==> src/rtl/vga_timing_pkg.sv <==
// vga_timing_pkg
// Shared 640x480@60 timing constants, sync polarity, the per-pixel control
// word carried down the read pipeline and, when VGA_TESTPAT_EN is defined,
// the colour-bar table and its lookup.
// No ports.

package vga_timing_pkg;

   localparam int H_ACTIVE     = 640;
   localparam int H_FP         = 16;
   localparam int H_SYNC       = 96;
   localparam int H_BP         = 48;
   localparam int H_TOTAL      = H_ACTIVE + H_FP + H_SYNC + H_BP;
   localparam int H_SYNC_START = H_ACTIVE + H_FP;
   localparam int H_SYNC_END   = H_SYNC_START + H_SYNC;

   localparam int V_ACTIVE     = 480;
   localparam int V_FP         = 10;
   localparam int V_SYNC       = 2;
   localparam int V_BP         = 33;
   localparam int V_TOTAL      = V_ACTIVE + V_FP + V_SYNC + V_BP;
   localparam int V_SYNC_START = V_ACTIVE + V_FP;
   localparam int V_SYNC_END   = V_SYNC_START + V_SYNC;

   // Level driven on hsync/vsync during the sync pulse.
   localparam logic SYNC_POL = 1'b0;

   localparam int CNT_W = 10;
   typedef logic [CNT_W-1:0] cnt_t;

   // Per-pixel control travelling alongside the RAM read.
   typedef struct packed {
      logic hsync;
      logic vsync;
      logic active;
      logic first;
   } ctl_t;

   localparam ctl_t CTL_IDLE = {~SYNC_POL, ~SYNC_POL, 1'b0, 1'b0};

`ifdef VGA_TESTPAT_EN
   localparam int BAR_W = 80;

   // Index 0 is the leftmost bar.
   localparam logic [7:0][15:0] BAR_COLOUR = {
      16'h0000, 16'h001F, 16'hF800, 16'hF81F,
      16'h07E0, 16'h07FF, 16'hFFE0, 16'hFFFF
   };

   // Threshold compare instead of h/80 to keep a divider out of the output stage.
   function automatic logic [15:0] bar_colour(input cnt_t h);
      logic [15:0] c;
      c = BAR_COLOUR[0];
      for (int i = 1; i < 8; i++) begin
         if (h >= cnt_t'(i * BAR_W)) c = BAR_COLOUR[i];
      end
      return c;
   endfunction
`endif

endpackage

==> src/rtl/vga_fb_reader_if.sv <==
// vga_fb_reader_if
// Frame-buffer read port between the scan controller and the RAM.
//   addr_out  read address (reader -> RAM)
//   regread   read enable, high only for active-area addresses
//   data_in   pixel returned by the RAM

interface vga_fb_reader_if #(
   parameter int AW = 17,
   parameter int DW = 16
);
   logic [AW-1:0] addr_out;
   logic          regread;
   logic [DW-1:0] data_in;

   modport master (output addr_out, output regread, input data_in);
   modport slave  (input addr_out, input regread, output data_in);
endinterface

==> src/rtl/vga_sync_gen.sv <==
// vga_sync_gen
// Free-running 800x525 horizontal/vertical counters with raw (unregistered)
// sync and active-area flags decoded from the current count.
//   clk, rst      pixel clock, synchronous active-high reset
//   h_cnt, v_cnt  current position
//   hsync_raw     active-low horizontal sync for this position
//   vsync_raw     active-low vertical sync for this position
//   active        position lies inside 640x480
//   line_wrap     last cycle of a line
//   frame_wrap    last cycle of a frame

module vga_sync_gen
   import vga_timing_pkg::*;
(
   input  logic clk,
   input  logic rst,
   output cnt_t h_cnt,
   output cnt_t v_cnt,
   output logic hsync_raw,
   output logic vsync_raw,
   output logic active,
   output logic line_wrap,
   output logic frame_wrap
);

   always_ff @(posedge clk) begin
      if (rst) begin
         h_cnt <= '0;
         v_cnt <= '0;
      end else if (line_wrap) begin
         h_cnt <= '0;
         v_cnt <= frame_wrap ? '0 : v_cnt + cnt_t'(1);
      end else begin
         h_cnt <= h_cnt + cnt_t'(1);
      end
   end

   always_comb begin
      line_wrap  = (h_cnt == cnt_t'(H_TOTAL - 1));
      frame_wrap = line_wrap && (v_cnt == cnt_t'(V_TOTAL - 1));
      active     = (h_cnt < cnt_t'(H_ACTIVE)) && (v_cnt < cnt_t'(V_ACTIVE));
      hsync_raw  = ((h_cnt >= cnt_t'(H_SYNC_START)) && (h_cnt < cnt_t'(H_SYNC_END)))
                   ? SYNC_POL : ~SYNC_POL;
      vsync_raw  = ((v_cnt >= cnt_t'(V_SYNC_START)) && (v_cnt < cnt_t'(V_SYNC_END)))
                   ? SYNC_POL : ~SYNC_POL;
   end

endmodule

==> src/rtl/vga_fb_reader.sv <==
// vga_fb_reader
// Scan controller for the frame-buffer read side. Produces 640x480@60 timing,
// walks the FB_W x FB_H buffer upscaled by 2^SCALE_SHIFT using only adds,
// and aligns the returned pixel with registered hsync/vsync/de/rgb.
// Counter-to-pin latency is 2+RAM_LAT cycles.
//   clk, rst     pixel clock, synchronous active-high reset
//   fb           frame-buffer read port (addr_out, regread, data_in)
//   test_sel     colour-bar select (only with VGA_TESTPAT_EN)
//   hsync/vsync  active-low syncs
//   de, rgb      active-video flag and pixel (rgb is 0 when de=0)
//   frame_start  one-cycle pulse with pixel (0,0)
// Build option: define VGA_TESTPAT_EN to include the 8-bar test pattern.

module vga_fb_reader
   import vga_timing_pkg::*;
#(
   parameter int FB_W        = 160,
   parameter int FB_H        = 120,
   parameter int SCALE_SHIFT = 2,
   parameter int AW          = 17,
   parameter int DW          = 16,
   parameter int RAM_LAT     = 1
) (
   input  logic              clk,
   input  logic              rst,
   vga_fb_reader_if.master   fb,
   input  logic              test_sel,
   output logic              hsync,
   output logic              vsync,
   output logic              de,
   output logic [DW-1:0]     rgb,
   output logic              frame_start
);

   localparam int SW        = SCALE_SHIFT;
   // Base of the final buffer row; line_base never moves past it.
   localparam int LAST_BASE = FB_W * (FB_H - 1);

   cnt_t h_cnt, v_cnt;
   logic hsync_raw, vsync_raw, active, line_wrap, frame_wrap;
   logic line_end, first_pix, rd_en;

   vga_sync_gen u_sync (
      .clk        (clk),
      .rst        (rst),
      .h_cnt      (h_cnt),
      .v_cnt      (v_cnt),
      .hsync_raw  (hsync_raw),
      .vsync_raw  (vsync_raw),
      .active     (active),
      .line_wrap  (line_wrap),
      .frame_wrap (frame_wrap)
   );

   assign line_end  = active && (h_cnt == cnt_t'(H_ACTIVE - 1));
   assign first_pix = (h_cnt == '0) && (v_cnt == '0);

`ifdef VGA_TESTPAT_EN
   assign rd_en = active && !test_sel;
`else
   assign rd_en = active;
   wire unused_test_sel = test_sel;
`endif

   // pix_addr is the address of the pixel the counters point at now;
   // sub_h/sub_v count repeats of the same buffer column/row.
   logic [AW-1:0] pix_addr, line_base;
   logic [SW-1:0] sub_h, sub_v;

   always_ff @(posedge clk) begin
      if (rst) begin
         pix_addr  <= '0;
         line_base <= '0;
         sub_h     <= '0;
         sub_v     <= '0;
      end else if (frame_wrap) begin
         pix_addr  <= '0;
         line_base <= '0;
         sub_h     <= '0;
         sub_v     <= '0;
      end else if (line_end) begin
         sub_h <= '0;
         sub_v <= sub_v + SW'(1);
         if ((&sub_v) && (line_base != AW'(LAST_BASE))) begin
            line_base <= line_base + AW'(FB_W);
            pix_addr  <= line_base + AW'(FB_W);
         end else begin
            pix_addr  <= line_base;
         end
      end else if (active) begin
         sub_h <= sub_h + SW'(1);
         if (&sub_h) pix_addr <= pix_addr + AW'(1);
      end
   end

   // Stage 1 plus the delay line covering the RAM read latency.
   ctl_t ctl_d [0:RAM_LAT];
`ifdef VGA_TESTPAT_EN
   cnt_t h_d [0:RAM_LAT];
`endif

   always_ff @(posedge clk) begin
      if (rst) begin
         fb.addr_out <= '0;
         fb.regread  <= 1'b0;
         for (int i = 0; i <= RAM_LAT; i++) ctl_d[i] <= CTL_IDLE;
`ifdef VGA_TESTPAT_EN
         for (int i = 0; i <= RAM_LAT; i++) h_d[i] <= '0;
`endif
      end else begin
         fb.regread <= rd_en;
         if (active) fb.addr_out <= pix_addr;
         ctl_d[0] <= {hsync_raw, vsync_raw, active, first_pix};
         for (int i = 1; i <= RAM_LAT; i++) ctl_d[i] <= ctl_d[i-1];
`ifdef VGA_TESTPAT_EN
         h_d[0] <= h_cnt;
         for (int i = 1; i <= RAM_LAT; i++) h_d[i] <= h_d[i-1];
`endif
      end
   end

   always_ff @(posedge clk) begin
      if (rst) begin
         hsync       <= ~SYNC_POL;
         vsync       <= ~SYNC_POL;
         de          <= 1'b0;
         rgb         <= '0;
         frame_start <= 1'b0;
      end else begin
         hsync       <= ctl_d[RAM_LAT].hsync;
         vsync       <= ctl_d[RAM_LAT].vsync;
         de          <= ctl_d[RAM_LAT].active;
         frame_start <= ctl_d[RAM_LAT].first;
         rgb         <= ctl_d[RAM_LAT].active ? fb.data_in : '0;
`ifdef VGA_TESTPAT_EN
         if (test_sel) rgb <= ctl_d[RAM_LAT].active ? DW'(bar_colour(h_d[RAM_LAT])) : '0;
`endif
      end
   end

endmodule

==> src/flat_wrapper.sv <==
// flat-port wrapper written by rule: the top's interface ports become plain ports
module vga_fb_reader_flat import vga_timing_pkg::*;
#(
   parameter int FB_W        = 160,
   parameter int FB_H        = 120,
   parameter int SCALE_SHIFT = 2,
   parameter int AW          = 17,
   parameter int DW          = 16,
   parameter int RAM_LAT     = 1
)
  (clk, rst, test_sel, hsync, vsync, de, rgb, frame_start, fb_addr_out, fb_regread, fb_data_in);
  vga_fb_reader_if #(.AW(AW), .DW(DW)) fb_i ();
  input  logic clk;
  input  logic rst;
  input  logic test_sel;
  output logic hsync;
  output logic vsync;
  output logic de;
  output logic [DW-1:0] rgb;
  output logic frame_start;
  output wire logic [$bits(fb_i.addr_out)-1:0] fb_addr_out;
  output wire logic [$bits(fb_i.regread)-1:0] fb_regread;
  input wire logic [$bits(fb_i.data_in)-1:0] fb_data_in;
  assign fb_addr_out = fb_i.addr_out;
  assign fb_regread = fb_i.regread;
  assign fb_i.data_in = fb_data_in;
  vga_fb_reader #(.FB_W(FB_W), .FB_H(FB_H), .SCALE_SHIFT(SCALE_SHIFT), .AW(AW), .DW(DW), .RAM_LAT(RAM_LAT)) u_core (.clk(clk), .rst(rst), .fb(fb_i), .test_sel(test_sel), .hsync(hsync), .vsync(vsync), .de(de), .rgb(rgb), .frame_start(frame_start));
endmodule
==> config.mk <==
export PLATFORM = ihp-sg13g2
export DESIGN_NAME = vga_fb_reader_flat
export DESIGN_NICKNAME = d
export VERILOG_FILES = /design/src/rtl/vga_timing_pkg.sv /design/src/rtl/vga_fb_reader_if.sv /design/src/rtl/vga_sync_gen.sv /design/src/rtl/vga_fb_reader.sv /design/src/flat_wrapper.sv
export SDC_FILE = /design/constraint.sdc
export NUM_CORES = 1
export LEC_CHECK = 0
export BUFFER_PORTS_ARGS = -buffer_cell sg13g2_buf_2
export CAP_MARGIN = 20
export CORE_MARGIN = 20
export CORE_UTILIZATION = 60
export DETAILED_ROUTE_END_ITERATION = 7
export PLACE_DENSITY = 0.84
export SLEW_MARGIN = 40
export SYNTH_ARGS = -nofsm -noshare
export SYNTH_HDL_FRONTEND = slang
export SYNTH_SLANG_ARGS = --single-unit
==> constraint.sdc <==
create_clock -name clk -period 2.3 [get_ports clk]
set_input_delay 0.46 -clock clk [delete_from_list [all_inputs] [get_ports clk]]
set_output_delay 0.46 -clock clk [all_outputs]
set_load 0.02 [all_outputs]
After elaboration in Yosys (flattened, before gate mapping)
Memories as Yosys holds them, arrays and structs flattened.
Cells that the tools add are included.

cells by class
  equality and inequality tests = 4
  bitwise gates (word level) = 3
  order comparisons = 6
  add/sub/neg operators = 6
  reductions and logical operators = 18
  muxes and demuxes = 12

operators by type and width
  operator                 number
  $mux W17                 4
  $eq A10 B10 Y1 const B   3
  $add A10 B1 Y10 const B  2
  $logic_not A10 Y1        2
  $lt A10 B10 Y1 const B   2
  $lt A10 B9 Y1 const B    2
  $add A17 B1 Y17 const B  1
  $add A17 B8 Y17 const B  1
  $ne A17 B15 Y1 const B   1
  $ge A10 B10 Y1 const B   1
  $ge A10 B9 Y1 const B    1
  $mux W10                 1
  $mux W4                  2
  $logic_and A1 B1 Y1      7
  $reduce_and A2 Y1        3
  $reduce_or A2 Y1         3
  $mux W1                  5
  $add A2 B1 Y2 const B    2
  $reduce_bool A2 Y1       2
  $reduce_or A3 Y1         1
  $or A1 B1 Y1             2
  $not A1 Y1               1

storage, ports and cells
  output and inout bits = 38
  flip-flop bits (word level) = 96
  memories = 1
  bits in writable memories = 8
  logic and storage cells = 63

memories
  name          depth  width  read ports  clocked after memory_dff  wr ports  RTL line             source
  u_core.ctl_d  2      4      2           0                         2         vga_fb_reader.sv:97  ctl_t ctl_d [0:RAM_LAT];

Depth between registers and ports, before layout
Gate-level depths: netlist of run 1.

  depth in word-level cells = 5
  depth in mapped cells = 9

Modules after synthesis
From an unflattened synthesis of run 1, not the netlist that was laid out.

second synthesis, totals
  cell total of the unflattened synthesis = 481
  area, all modules = 8547.6 um^2

by module, submodules not included
  module         area each (um^2)  cells an instance  times used
  vga_fb_reader  6517.3            361                1
  vga_sync_gen   2030.3            120                1

Worst setup path after synthesis of run 1
No wires, ideal clock.

  path type = reg-to-reg
  from = reg u_core.u_sync.h_cnt[0]
  to = reg u_core.u_sync.v_cnt[6]
  setup time = 125 ps
  period minus slack after synthesis = 1282 ps
  required time = 2175 ps
  buffers on the path = 3
  cell stages (with the launch flop) = 9
  arrival = 1157 ps
  path slack = 1018 ps
  path through = dfrbpq_1 buf_8 nand4_1 buf_4 nor4_2 nand4_1 buf_4 or3_1 a21oi_2

on the way
  longest elaborated chain between the ends = 3

ends and longest elaborated chain
  item                    RTL line            source
  from (decl)             vga_sync_gen.sv:17  output cnt_t h_cnt,
  from (signal assigned)  vga_sync_gen.sv:34  h_cnt <= h_cnt + cnt_t'(1);
  $eq A10 B10 Y1 *        vga_sync_gen.sv:39  line_wrap = (h_cnt == cnt_t'(H_TOTAL - 1));
  $logic_and A1 B1 Y1     vga_sync_gen.sv:40  frame_wrap = line_wrap && (v_cnt == cnt_t'(V_TOTAL - 1));
  $mux W10                vga_sync_gen.sv:32  v_cnt <= frame_wrap ? '0 : v_cnt + cnt_t'(1);
  to (signal assigned)    vga_sync_gen.sv:32
  to (decl)               vga_sync_gen.sv:18  output cnt_t v_cnt,

Mark *: on every way between the ends. The rest lies on a longest branch, timed or not.
A chain may end at the register's enable or synchronous reset.

Worst setup path after layout of run 1
  from = reg u_core.u_sync.h_cnt[0]
  to = reg u_core.u_sync.v_cnt[9]

Same word-level chain as after synthesis.

==> summary.txt, run 1 <==
Clock tree
  – CTS Buf Count: 17
  – H-tree lvl count: 4
  – Root buffer cell: buf_4
  – Post-CTS Setup Inserts: 0
  – Clock sink count: slightly below 100
  – Hold buffers post-CTS: 0
  – Post-cts resize count: 0
  – CTS tree: built
  – Skew-Pair Late Insertion Delay: 0.34 ns
  – CTS clk-pin slew, worst paths: roughly 0.04 ns
  – Clock buffer depth: 2

Timing
  – Final Hold Fails: 0
  – Worst Max-Slew Pin Slew: 0.377 ns
  – Total negative slack: 0 ns
  – Worst setup margin: 0.530 ns
  – Fmax: about 0.56 GHz
  – Final min period: 1.77 ns
  – Final Slew Violations: 0
  – Worst rel slew slack: 0.849
  – Hold Slack: between 0.2 and 0.3 ns
  – Final period util: 0.770
  – RSZ-0062 raised after global routing: no
  – Max-fanout violation count: 1
  – Clk_skew: 0.00580 ns
  – Setup violations, final: 0

Global route
  – Initial antenna violation count: 0
  – Number of global-route vias before repair: 3637
  – Total gr overflow: 0
  – First-pass GRT wire length: 22100 um
  – Global Route Usage Sum: 0.0734
  – Largest net degree at the start of global routing: 17

Status
  – Status: finished with violations
  – Violated checks: fanout limit

Job
  – Max Cap Violations: 0

Detailed routing
  – Metal4 WL: about 310 um
  – WL/cell: around 20 um
  – Wl on Metal2: 6920 um
  – Iteration-0 DRC Markers: 183
  – DR WL Metal3: 6100 um
  – Vias per Instance: between 5 and 6
  – DRC Markers: 0
  – Via count: 3595
  – Detail Route Antenna Nets: 0
  – Drt pass-1 iters: 4
  – Final wirelength: 13300 um
  – DR top layer: Metal4

Floorplanning
  – Core ar.: 13600 um2
  – Initial Utilization: 0.635
  – IO Pins: 57
  – Die Ht: 160 um
  – Tap cells: 0
  – Die width: 160 um
  – Die Area: 25500 um2
  – Core Rows: 30

Worst setup path
  – Worst reg2reg path endpoint: u_core.u_sync.v_cnt[9]$_SDFFE_PP0P_
  – Reg2Reg Depth: 5
  – Setup crit start kind: flip-flop
  – Setup crit end kind: flip-flop
  – Worst Setup EP: u_core.u_sync.v_cnt[9]$_SDFFE_PP0P_
  – Reg2reg start: u_core.u_sync.h_cnt[0]$_SDFF_PP0_
  – Data required, critical path: between 2 and 3 ns
  – WS Path Type: reg2reg
  – Worst reg-to-reg setup slack: 0.53 ns
  – Critical Path AT: 1.98 ns
  – Crit path launch: u_core.u_sync.h_cnt[0]$_SDFF_PP0_
  – Crit-path max FO: 7

Power and ir drop
  – Worst vdd ir: ~0.0053 V
  – LEAKAGE: around 270 nW
  – Pwr dens: 334 nW/um2
  – Power, Total: 3.37 mW

Finish
  – Layout Area Growth over Synthesis: 17.2%
  – Ant. Diodes: 0
  – Commonest cells after routing, fill and taps aside: 98 x dfrbpq_1, 98 x tiehi, 55 x nand2_1, 55 x buf_2, 42 x nor2_1
  – Utilization after layout: 0.744
  – Share of layout cells above drive strength 1: 0.118
  – Fill cells: 590
  – # nets final: between 600 and 700

Synthesis
  – #FFs+latches synth: 98
  – Yosys cell types: 32
  – Yosys warning count: 1
  – Register area share after synthesis: 0.558
  – Avg Cell Area, Syn: 17.5 um2
  – Cells after Synth: between 400 and 500
  – Syn Std Cell Area: 8600 um2
  – Most used DFF post-synth: dfrbpq_1

Place
  – Post-Place Setup Slack: 0.565 ns
  – Placed wire-length estimate: 10300 um
  – GPL Wtd Cong: approximately 0.54
  – I/O Buffers: 55

Worst hold path
  – Worst Hold Class: reg2reg
stage by stage:
step,std cells,area [um2]
3_5_place_dp,628,9620
4_1_cts,659,10100
6_report,659,10100
5_1_grt,659,10100
3_3_place_gp,628,9620
2_1_floorplan,588,9310
report_power, final:
group | switching (mW) | internal [mW]
clock network | 0.421 | 0.543
registers | 0.00912 | 2.31
logic | 0.0540 | 0.0289
total | 0.484 | 2.89
worst max-delay path, stage by stage (launching register included):
cell and delay [ns]:
dfrbpq_1 0.25, nand4_1 0.30, nor4_2 0.40, nand4_1 0.41
or3_1 0.22, a21oi_2 0.07
sequential cells by signal, indices dropped and copies added (netlist names):
signal	count
u_core.ctl_d	8
u_core.sub_v	2
u_core.pix_addr	17
u_core.vsync	1
u_core.line_base	12
u_core.hsync	1
u_core.sub_h	2
u_core.de	1
u_core.u_sync.h_cnt	10
u_core.fb.addr_out	17
u_core.u_sync.v_cnt	10
u_core.frame_start	1
u_core.rgb	16
cell usage after synthesis (11+ instances only):
library cell / number / share of area
dfrbpq_1: 98 / 0.56
nand2_1: 55 / 0.046
nor2_1: 42 / 0.035
a21oi_1: 30 / 0.032
xnor2_1: 27 / 0.046
buf_1: 25 / 0.021
and2_1: 24 / 0.025
xor2_1: 24 / 0.040
nand4_1: 21 / 0.027
nand3_1: 18 / 0.019
o21ai_1: 18 / 0.019
inv_1: 16 / 0.010
nor3_1: 14 / 0.015
nor4_1: 14 / 0.018
buf_2: 11 / 0.012
cells by family after synthesis:
kind of cell,synth area share
xor gates and xnor gates,0.0860
DFF,0.558
AOI/OAI and AO/OA,0.0637
other,0.000844
buffers and inverters,0.0550
and+or+nand+nor,0.236
layout make-up:
class,instances,area [um2],share of cell area
Clock buffer,17,392,0.0389
Timing Repair Buffer,82,695,0.0689
Sequential cell,98,4800,0.476
Tie cell,98,711,0.0705
Multi-Input combinational cell,334,3320,0.329
Inverter,16,87.1,0.00864
Clock inverter,14,76.2,0.00756
how the worst min path moves through the flow:
stage	start	to	slack, ns	depth (start not counted)
floorplan	u_core.ctl_d[0][0]$_SDFF_PP0_	u_core.ctl_d[0][4]$_SDFF_PP0_	0.25	1
detailed placement	u_core.ctl_d[0][0]$_SDFF_PP0_	u_core.ctl_d[0][4]$_SDFF_PP0_	0.25	1
CTS	fb_data_in[5]	u_core.rgb[5]$_SDFF_PP0_	0.25	2
global route	fb_data_in[9]	u_core.rgb[9]$_SDFF_PP0_	0.23	2
global placement	u_core.ctl_d[0][4]$_SDFF_PP0_	u_core.frame_start$_SDFF_PP0_	0.25	1
finish	u_core.ctl_d[0][0]$_SDFF_PP0_	u_core.ctl_d[0][4]$_SDFF_PP0_	0.26	1
layer usage:
layer / vias to the layer above / global-route usage
Metal5: - / 0
Metal4: 0 / 0
Metal3: 66 / 0.120
Metal2: 1582 / 0.180
Metal1: 1947 / -
Note: power is estimated with default switching activity, not from simulation.
==> run 2: changes to the inputs <==
- CORE_UTILIZATION: 60 -> 52
- PLACE_DENSITY: 0.84 -> 0.77
- clock period: 2.3 -> 1.48 ns (I/O delays scaled with it)
==> run 2 against run 1 <==
Compared with the run above:
- the flow still finishes with violations (fanout limit)
- critical endpoint unchanged
- core utilization shrank 10 points
- worst setup slack worse by 0.45 ns
- clock-buffer cell count unchanged
- highest routed layer unchanged
- combinational power up 63%
==> summary.txt, run 2 (synthesis results as in run 1) <==
Floorplanning
  – Core ar.: 16000 um2
  – Die width: about 170 um
  – IO Pins: 57
  – Core Rows: 33
  – Die Ht: around 170 um
  – Die Area: 28400 um2
  – Initial Utilization: 0.538
  – Tap cells: 0

Clock tree
  – Clock buffer depth: 2
  – Skew-Pair Late Insertion Delay: 0.33 ns
  – Hold buffers post-CTS: 0
  – H-tree lvl count: 4
  – Clock sink count: 98
  – Root buffer cell: buf_4
  – CTS Buf Count: 17
  – CTS clk-pin slew, worst paths: 0.04 ns
  – CTS tree: built

Worst setup path
  – Setup crit start kind: flip-flop
  – Setup crit end kind: flip-flop
  – Reg2Reg Depth: 7
  – Crit-path max FO: 7
  – WS Path Type: reg2reg
  – Worst reg2reg path endpoint: u_core.u_sync.v_cnt[9]$_SDFFE_PP0P_
  – Critical Path AT: 1.60 ns
  – Most frequent cell on the critical path: nand4_1
  – Slowest cell on crit path: dfrbpq_1
  – Reg2reg start: u_core.u_sync.h_cnt[0]$_SDFF_PP0_
  – Data required, critical path: 1.69 ns
  – Slowest stage delay, CP: ~0.24 ns
  – Cell Chain, Critical Path: nand4_1, nor4_2, buf_2, nand4_1, buf_1, or3_1, a21oi_2
  – Worst reg-to-reg setup slack: 0.08 ns

Detailed routing
  – WL/cell: 21.2 um
  – DR WL Metal3: between 6000 and 7000 um
  – Drt pass-1 iters: 4
  – Wl on Metal2: 7580 um
  – Vias per Instance: between 5 and 6
  – Iteration-0 DRC Markers: about 280
  – Metal4 WL: between 500 and 600 um
  – DRC Markers: 0
  – Detail Route Antenna Nets: 0
  – Final wirelength: 14300 um
  – Via count: 3694

Timing
  – Final Slew Violations: 0
  – RSZ-0062 raised after global routing: yes
  – Worst rel slew slack: 0.876
  – Setup violations, final: 0
  – Final min period: between 1 and 1.5 ns
  – Max-fanout violation count: 1
  – Final Hold Fails: 0
  – Hold Slack: 0.106 ns
  – Fmax: 0.717 GHz
  – Clk_skew: about 0.0078 ns
  – Worst Max-Slew Pin Slew: 0.310 ns
  – Final period util: 0.943

Worst hold path
  – Worst Hold Class: in2reg
  – WHS Path Cells: 2
  – Hold path startpoint: fb_data_in[13]
  – Worst Hold End: u_core.rgb[13]$_SDFF_PP0_

Power and ir drop
  – LEAKAGE: 412 nW
  – Psw: 0.769 mW
  – Sequential power share: 0.686
  – Switching share of power: 0.146
  – Pwr dens: approximately 510 nW/um2
  – Int Power: 4.49 mW
  – Clock Power Share: 0.288
  – Logic pwr share: 0.026
  – Worst vdd ir: 0.00428 V

Status
  – Violated checks: fanout limit
  – Status: finished with violations

Place
  – Placed wire-length estimate: between 10000 and 15000 um
  – Placed inst area: 9740 um2
  – GPL Wtd Cong: approximately 0.56
  – I/O Buffers: 55

Global route
  – Initial antenna violation count: 0
  – Global Route Usage Sum: 0.0708
  – Total gr overflow: 0
  – Number of global-route vias before repair: ~3.8k
  – Largest net degree at the start of global routing: 17
  – First-pass GRT wire length: roughly 24000 um

Finish
  – Largest regs: u_core.fb.addr_out x17, u_core.pix_addr x17, u_core.rgb x16
  – Share of layout cells above drive strength 1: 0.129
  – # nets final: a little under 700
  – Layout Area Growth over Synthesis: 19.1%
  – Commonest cells after routing, fill and taps aside: 98 x dfrbpq_1, 98 x tiehi, 61 x buf_2, 55 x nand2_1, 42 x nor2_1
  – Fin area: roughly 10000 um2
  – Ant. Diodes: 0

Job
  – Max Cap Violations: 0
[run 2: how the worst max path moves through the flow]
stage / end / cells past startpoint / startpoint
global placement: u_core.u_sync.v_cnt[9]$_SDFFE_PP0P_ / 6 / u_core.u_sync.h_cnt[0]$_SDFF_PP0_
global route: u_core.line_base[12]$_SDFFE_PP0P_ / 5 / u_core.sub_v[0]$_SDFFE_PP0P_
finish: u_core.u_sync.v_cnt[9]$_SDFFE_PP0P_ / 7 / u_core.u_sync.h_cnt[0]$_SDFF_PP0_
floorplan: u_core.u_sync.v_cnt[6]$_SDFFE_PP0P_ / 8 / u_core.u_sync.h_cnt[0]$_SDFF_PP0_
CTS: u_core.u_sync.v_cnt[9]$_SDFFE_PP0P_ / 6 / u_core.u_sync.h_cnt[0]$_SDFF_PP0_
detailed placement: u_core.u_sync.v_cnt[9]$_SDFFE_PP0P_ / 6 / u_core.u_sync.h_cnt[0]$_SDFF_PP0_
[run 2: stage by stage]
step | std cells | total power, mW | util | TNS, ns | setup slack, ns
after floorplan | 588 | 3.74 | - | 0 | 0.198
after global placement | 639 | 3.77 | 0.609 | 0 | 0.0725
after detailed placement | 639 | 3.78 | 0.609 | 0 | 0.00403
after CTS | 670 | 5.29 | 0.639 | 0 | 0.00295
after global routing | 674 | 5.41 | 0.641 | -0.0248 | -0.0248
final | 674 | 5.26 | 0.641 | 0 | 0.0844
[run 2: worst max-delay path, delay by kind of cell (launching register included)]
kind | cells | cell delay, ns
buf+inv | 2 | 0.31
flops | 1 | 0.24
compound gates | 1 | 0.07
simple gates | 4 | 0.65
[run 2: power by group through the flow]
stage	Combinational [mW]	Sequential [mW]	Clock, mW
detailed placement	0.129	3.65	0
global placement	0.127	3.65	0
CTS	0.132	3.61	1.55
global route	0.153	3.61	1.64
finish	0.135	3.61	1.51
floorplan	0.0820	3.65	0
[run 2: what timing repair did]
action,CTS,global route
pin swaps,1,2
endpoints found under the setup margin,1,44
setup buffers,0,4
resized for setup,0,0
[run 2: metal layers]
layer   vias to the layer above  share of wire  track usage
Metal2                     1620           0.53        0.187
Metal3                      100           0.43        0.106
Metal4                        0          0.038            0
Metal1                     1974              -            -
Metal5                        -              0            0
[run 2: final cells by class]
| cell class | instances | area [um2] |
|---|---|---|
| inverters | 16 | 87.1 |
| clock buffers | 17 | 392 |
| flip-flops and latches | 98 | 4800 |
| multi-input cells | 334 | 3320 |
| repair buffers | 97 | 855 |
| clock inverters | 14 | 76.2 |
| fillers | 774 | 5740 |
| tie cells | 98 | 711 |
==> run 3: changes to the inputs <==
- BUFFER_PORTS_ARGS: -buffer_cell sg13g2_buf_2 -> -buffer_cell sg13g2_buf_1
==> run 3 against run 2 <==
Compared with the run above:
- the run still ends with fanout limit unresolved
- global-route usage fell by 0.30 points
- first-iteration DRC count fell by 37%
- sequential share of layout area rose by 0.21 points
- non-clock buffer count rose by 7
- flip-flop and latch count did not move
- via count fell by 0.68%
- wire length fell by 2.3%
- hold slack got worse by 0.0058 ns
- die area did not move
- worst setup slack got worse by 0.012 ns
- combinational power fell by 3%
- critical path depth fell by 1
==> summary.txt, run 3 (synthesis results as in run 1) <==
Floorplanning
  – Core ar.: 16000 um2
  – Die width: between 150 and 200 um
  – IO Pins: between 50 and 60
  – Die Area: roughly 28000 um2
  – Core Rows: 33
  – Tap cells: 0
  – Initial Utilization: 0.538
  – Die Ht: 169 um

Worst hold path
  – Worst Hold End: u_core.rgb[15]$_SDFF_PP0_
  – Hold path startpoint: fb_data_in[15]
  – Worst Hold Class: in2reg
  – WHS Path Cells: 2

Worst setup path
  – CP delay by family, top: simple AND/OR/NAND/NOR gates
  – CP bufs+invs: 1
  – WS Path Type: reg2reg
  – Crit-path max FO: 8
  – Critical Path AT: 1.62 ns
  – Worst reg2reg path endpoint: u_core.u_sync.v_cnt[7]$_SDFFE_PP0P_
  – Data required, critical path: 1.69 ns
  – Reg2Reg Depth: 6
  – Slowest stage delay, CP: 0.28 ns
  – Cell Chain, Critical Path: nand3b_1, nor4_2, nand4_1, buf_1, or3_1, a21oi_2
  – Slowest cell on crit path: nor4_2
  – Worst reg-to-reg setup slack: 0.07 ns
  – Setup crit end kind: flip-flop
  – Setup crit start kind: flip-flop
  – Reg2reg start: u_core.u_sync.h_cnt[7]$_SDFF_PP0_

Place
  – GPL Wtd Cong: approximately 0.57
  – Placed cell count: 642
  – Placed wire-length estimate: 10700 um
  – Placed inst area: slightly below 10000 um2
  – I/O Buffers: between 50 and 60

Finish
  – # nets final: around 700
  – Layout Area Growth over Synthesis: 18.5%
  – Multi-input gate area: 3350 um2
  – Largest regs: u_core.fb.addr_out x17, u_core.pix_addr x17, u_core.rgb x16
  – Non-filler instance count after layout: 681
  – Ant. Diodes: 0
  – Reg area: 4800 um2
  – Fill cells: about 790
  – Commonest cells after routing, fill and taps aside: 98 x buf_1, 98 x dfrbpq_1, 98 x tiehi, 55 x nand2_1, 42 x nor2_1
  – Fin area: 10200 um2
  – Share of layout cells above drive strength 1: 0.0470

Clock tree
  – Skew-Pair Late Insertion Delay: roughly 0.34 ns
  – H-tree lvl count: 4
  – Root buffer cell: buf_4
  – CTS tree: built
  – Clock buffer depth: 2
  – Hold buffers post-CTS: 0
  – CTS Buf Count: 17
  – CTS clk-pin slew, worst paths: 0.04 ns
  – Clock sink count: 98

Power and ir drop
  – Switching share of power: 0.147
  – Sequential power share: 0.687
  – LEAKAGE: 408 nW
  – Worst vdd ir: 0.00451 V
  – Psw: between 0.7 and 0.8 mW
  – Clock Power Share: 0.288
  – Int Power: 4.48 mW
  – Pwr dens: 515 nW/um2
  – Logic pwr share: 0.025

Status
  – Status: finished with violations
  – Violated checks: fanout limit

Detailed routing
  – WL/cell: between 20 and 25 um
  – Wl on Metal2: around 7600 um
  – DR WL Metal3: around 6200 um
  – Via count: 3669
  – Iteration-0 DRC Markers: 173
  – Detail Route Antenna Nets: 0
  – DRC Markers: 0
  – Metal4 WL: about 180 um
  – Final wirelength: between 10000 and 15000 um
  – Vias per Instance: 5.39
  – Drt pass-1 iters: 4

Timing
  – Fmax: 0.710 GHz
  – Worst Max-Slew Pin Slew: 0.302 ns
  – Final Slew Violations: 0
  – Final min period: 1.41 ns
  – Final Hold Fails: 0
  – Max-fanout violation count: 1
  – Final period util: 0.951
  – Clk_skew: 0.00690 ns
  – Worst rel slew slack: 0.880
  – Setup violations, final: 0

Global route
  – Initial antenna violation count: 0
  – Total gr overflow: 0
  – First-pass GRT wire length: 22500 um
  – Number of global-route vias before repair: between 3k and 4k
  – Largest net degree at the start of global routing: 17
  – Global Route Usage Sum: 0.0678

Job
  – Max Cap Violations: 0
-- run 3: cell count changes in the layout (fill, tap and decap cells not counted), sizes merged --
cell / previous run / this run
buf: 114 / 121
-- run 3: worst max path at each step --
stage	start	endpoint	slack (ns)	cells after the start
after floorplan	u_core.u_sync.h_cnt[0]$_SDFF_PP0_	u_core.u_sync.v_cnt[6]$_SDFFE_PP0P_	0.20	8
after global placement	u_core.sub_h[0]$_SDFFE_PP0P_	u_core.pix_addr[16]$_SDFFE_PP0P_	0.11	5
final	u_core.u_sync.h_cnt[7]$_SDFF_PP0_	u_core.u_sync.v_cnt[7]$_SDFFE_PP0P_	0.07	6
after detailed placement	u_core.u_sync.h_cnt[2]$_SDFF_PP0_	u_core.line_base[6]$_SDFFE_PP0P_	-0.01	6
after CTS	u_core.u_sync.h_cnt[2]$_SDFF_PP0_	u_core.u_sync.v_cnt[7]$_SDFFE_PP0P_	0.01	6
after global routing	u_core.u_sync.h_cnt[7]$_SDFF_PP0_	u_core.sub_h[1]$_SDFFE_PP0P_	-0.02	6
-- run 3: power groups by stage --
stage	registers (mW)	logic (mW)	clock network [mW]
finish	3.61	0.131	1.52
global route	3.61	0.149	1.63
floorplan	3.65	0.0820	0
detailed placement	3.65	0.122	0
CTS	3.61	0.123	1.55
global placement	3.65	0.119	0
-- run 3: metal layers --
layer | share of wire | vias up | GRT usage
Metal2 | 0.54 | 1628 | 0.175
Metal3 | 0.44 | 55 | 0.104
Metal5 | 0 | - | 0
Metal4 | 0.013 | 0 | 0
Metal1 | - | 1986 | -
-- run 3: repair_timing --
| item | in CTS | in global routing |
|---|---|---|
| gates resized for setup | 1 | 5 |
| pin swaps | 0 | 4 |
| setup buffers | 0 | 8 |
| setup endpoints to repair | 8 | 25 |
-- run 3: area by class of cell --
class                      count  area share
timing repair buffer         104      0.0770
inverter                      16     0.00854
multi-input combinational    334       0.328
sequential                    98       0.471
clock buffer                  17      0.0384
clock inverter                14     0.00747
tie                           98      0.0697
-- run 3: stage by stage --
step	power [mW]	setup TNS [ns]	worst slack, ns	utilization	hold WS [ns]
6_report	5.25	0	0.0720	0.638	0.0999
5_1_grt	5.39	-0.0751	-0.0235	0.638	0.0678
4_1_cts	5.28	0	0.0138	0.632	0.0877
3_5_place_dp	3.77	-0.0276	-0.0140	0.603	0.254
3_3_place_gp	3.76	0	0.114	0.602	0.251
2_1_floorplan	3.74	0	0.198	-	0.246
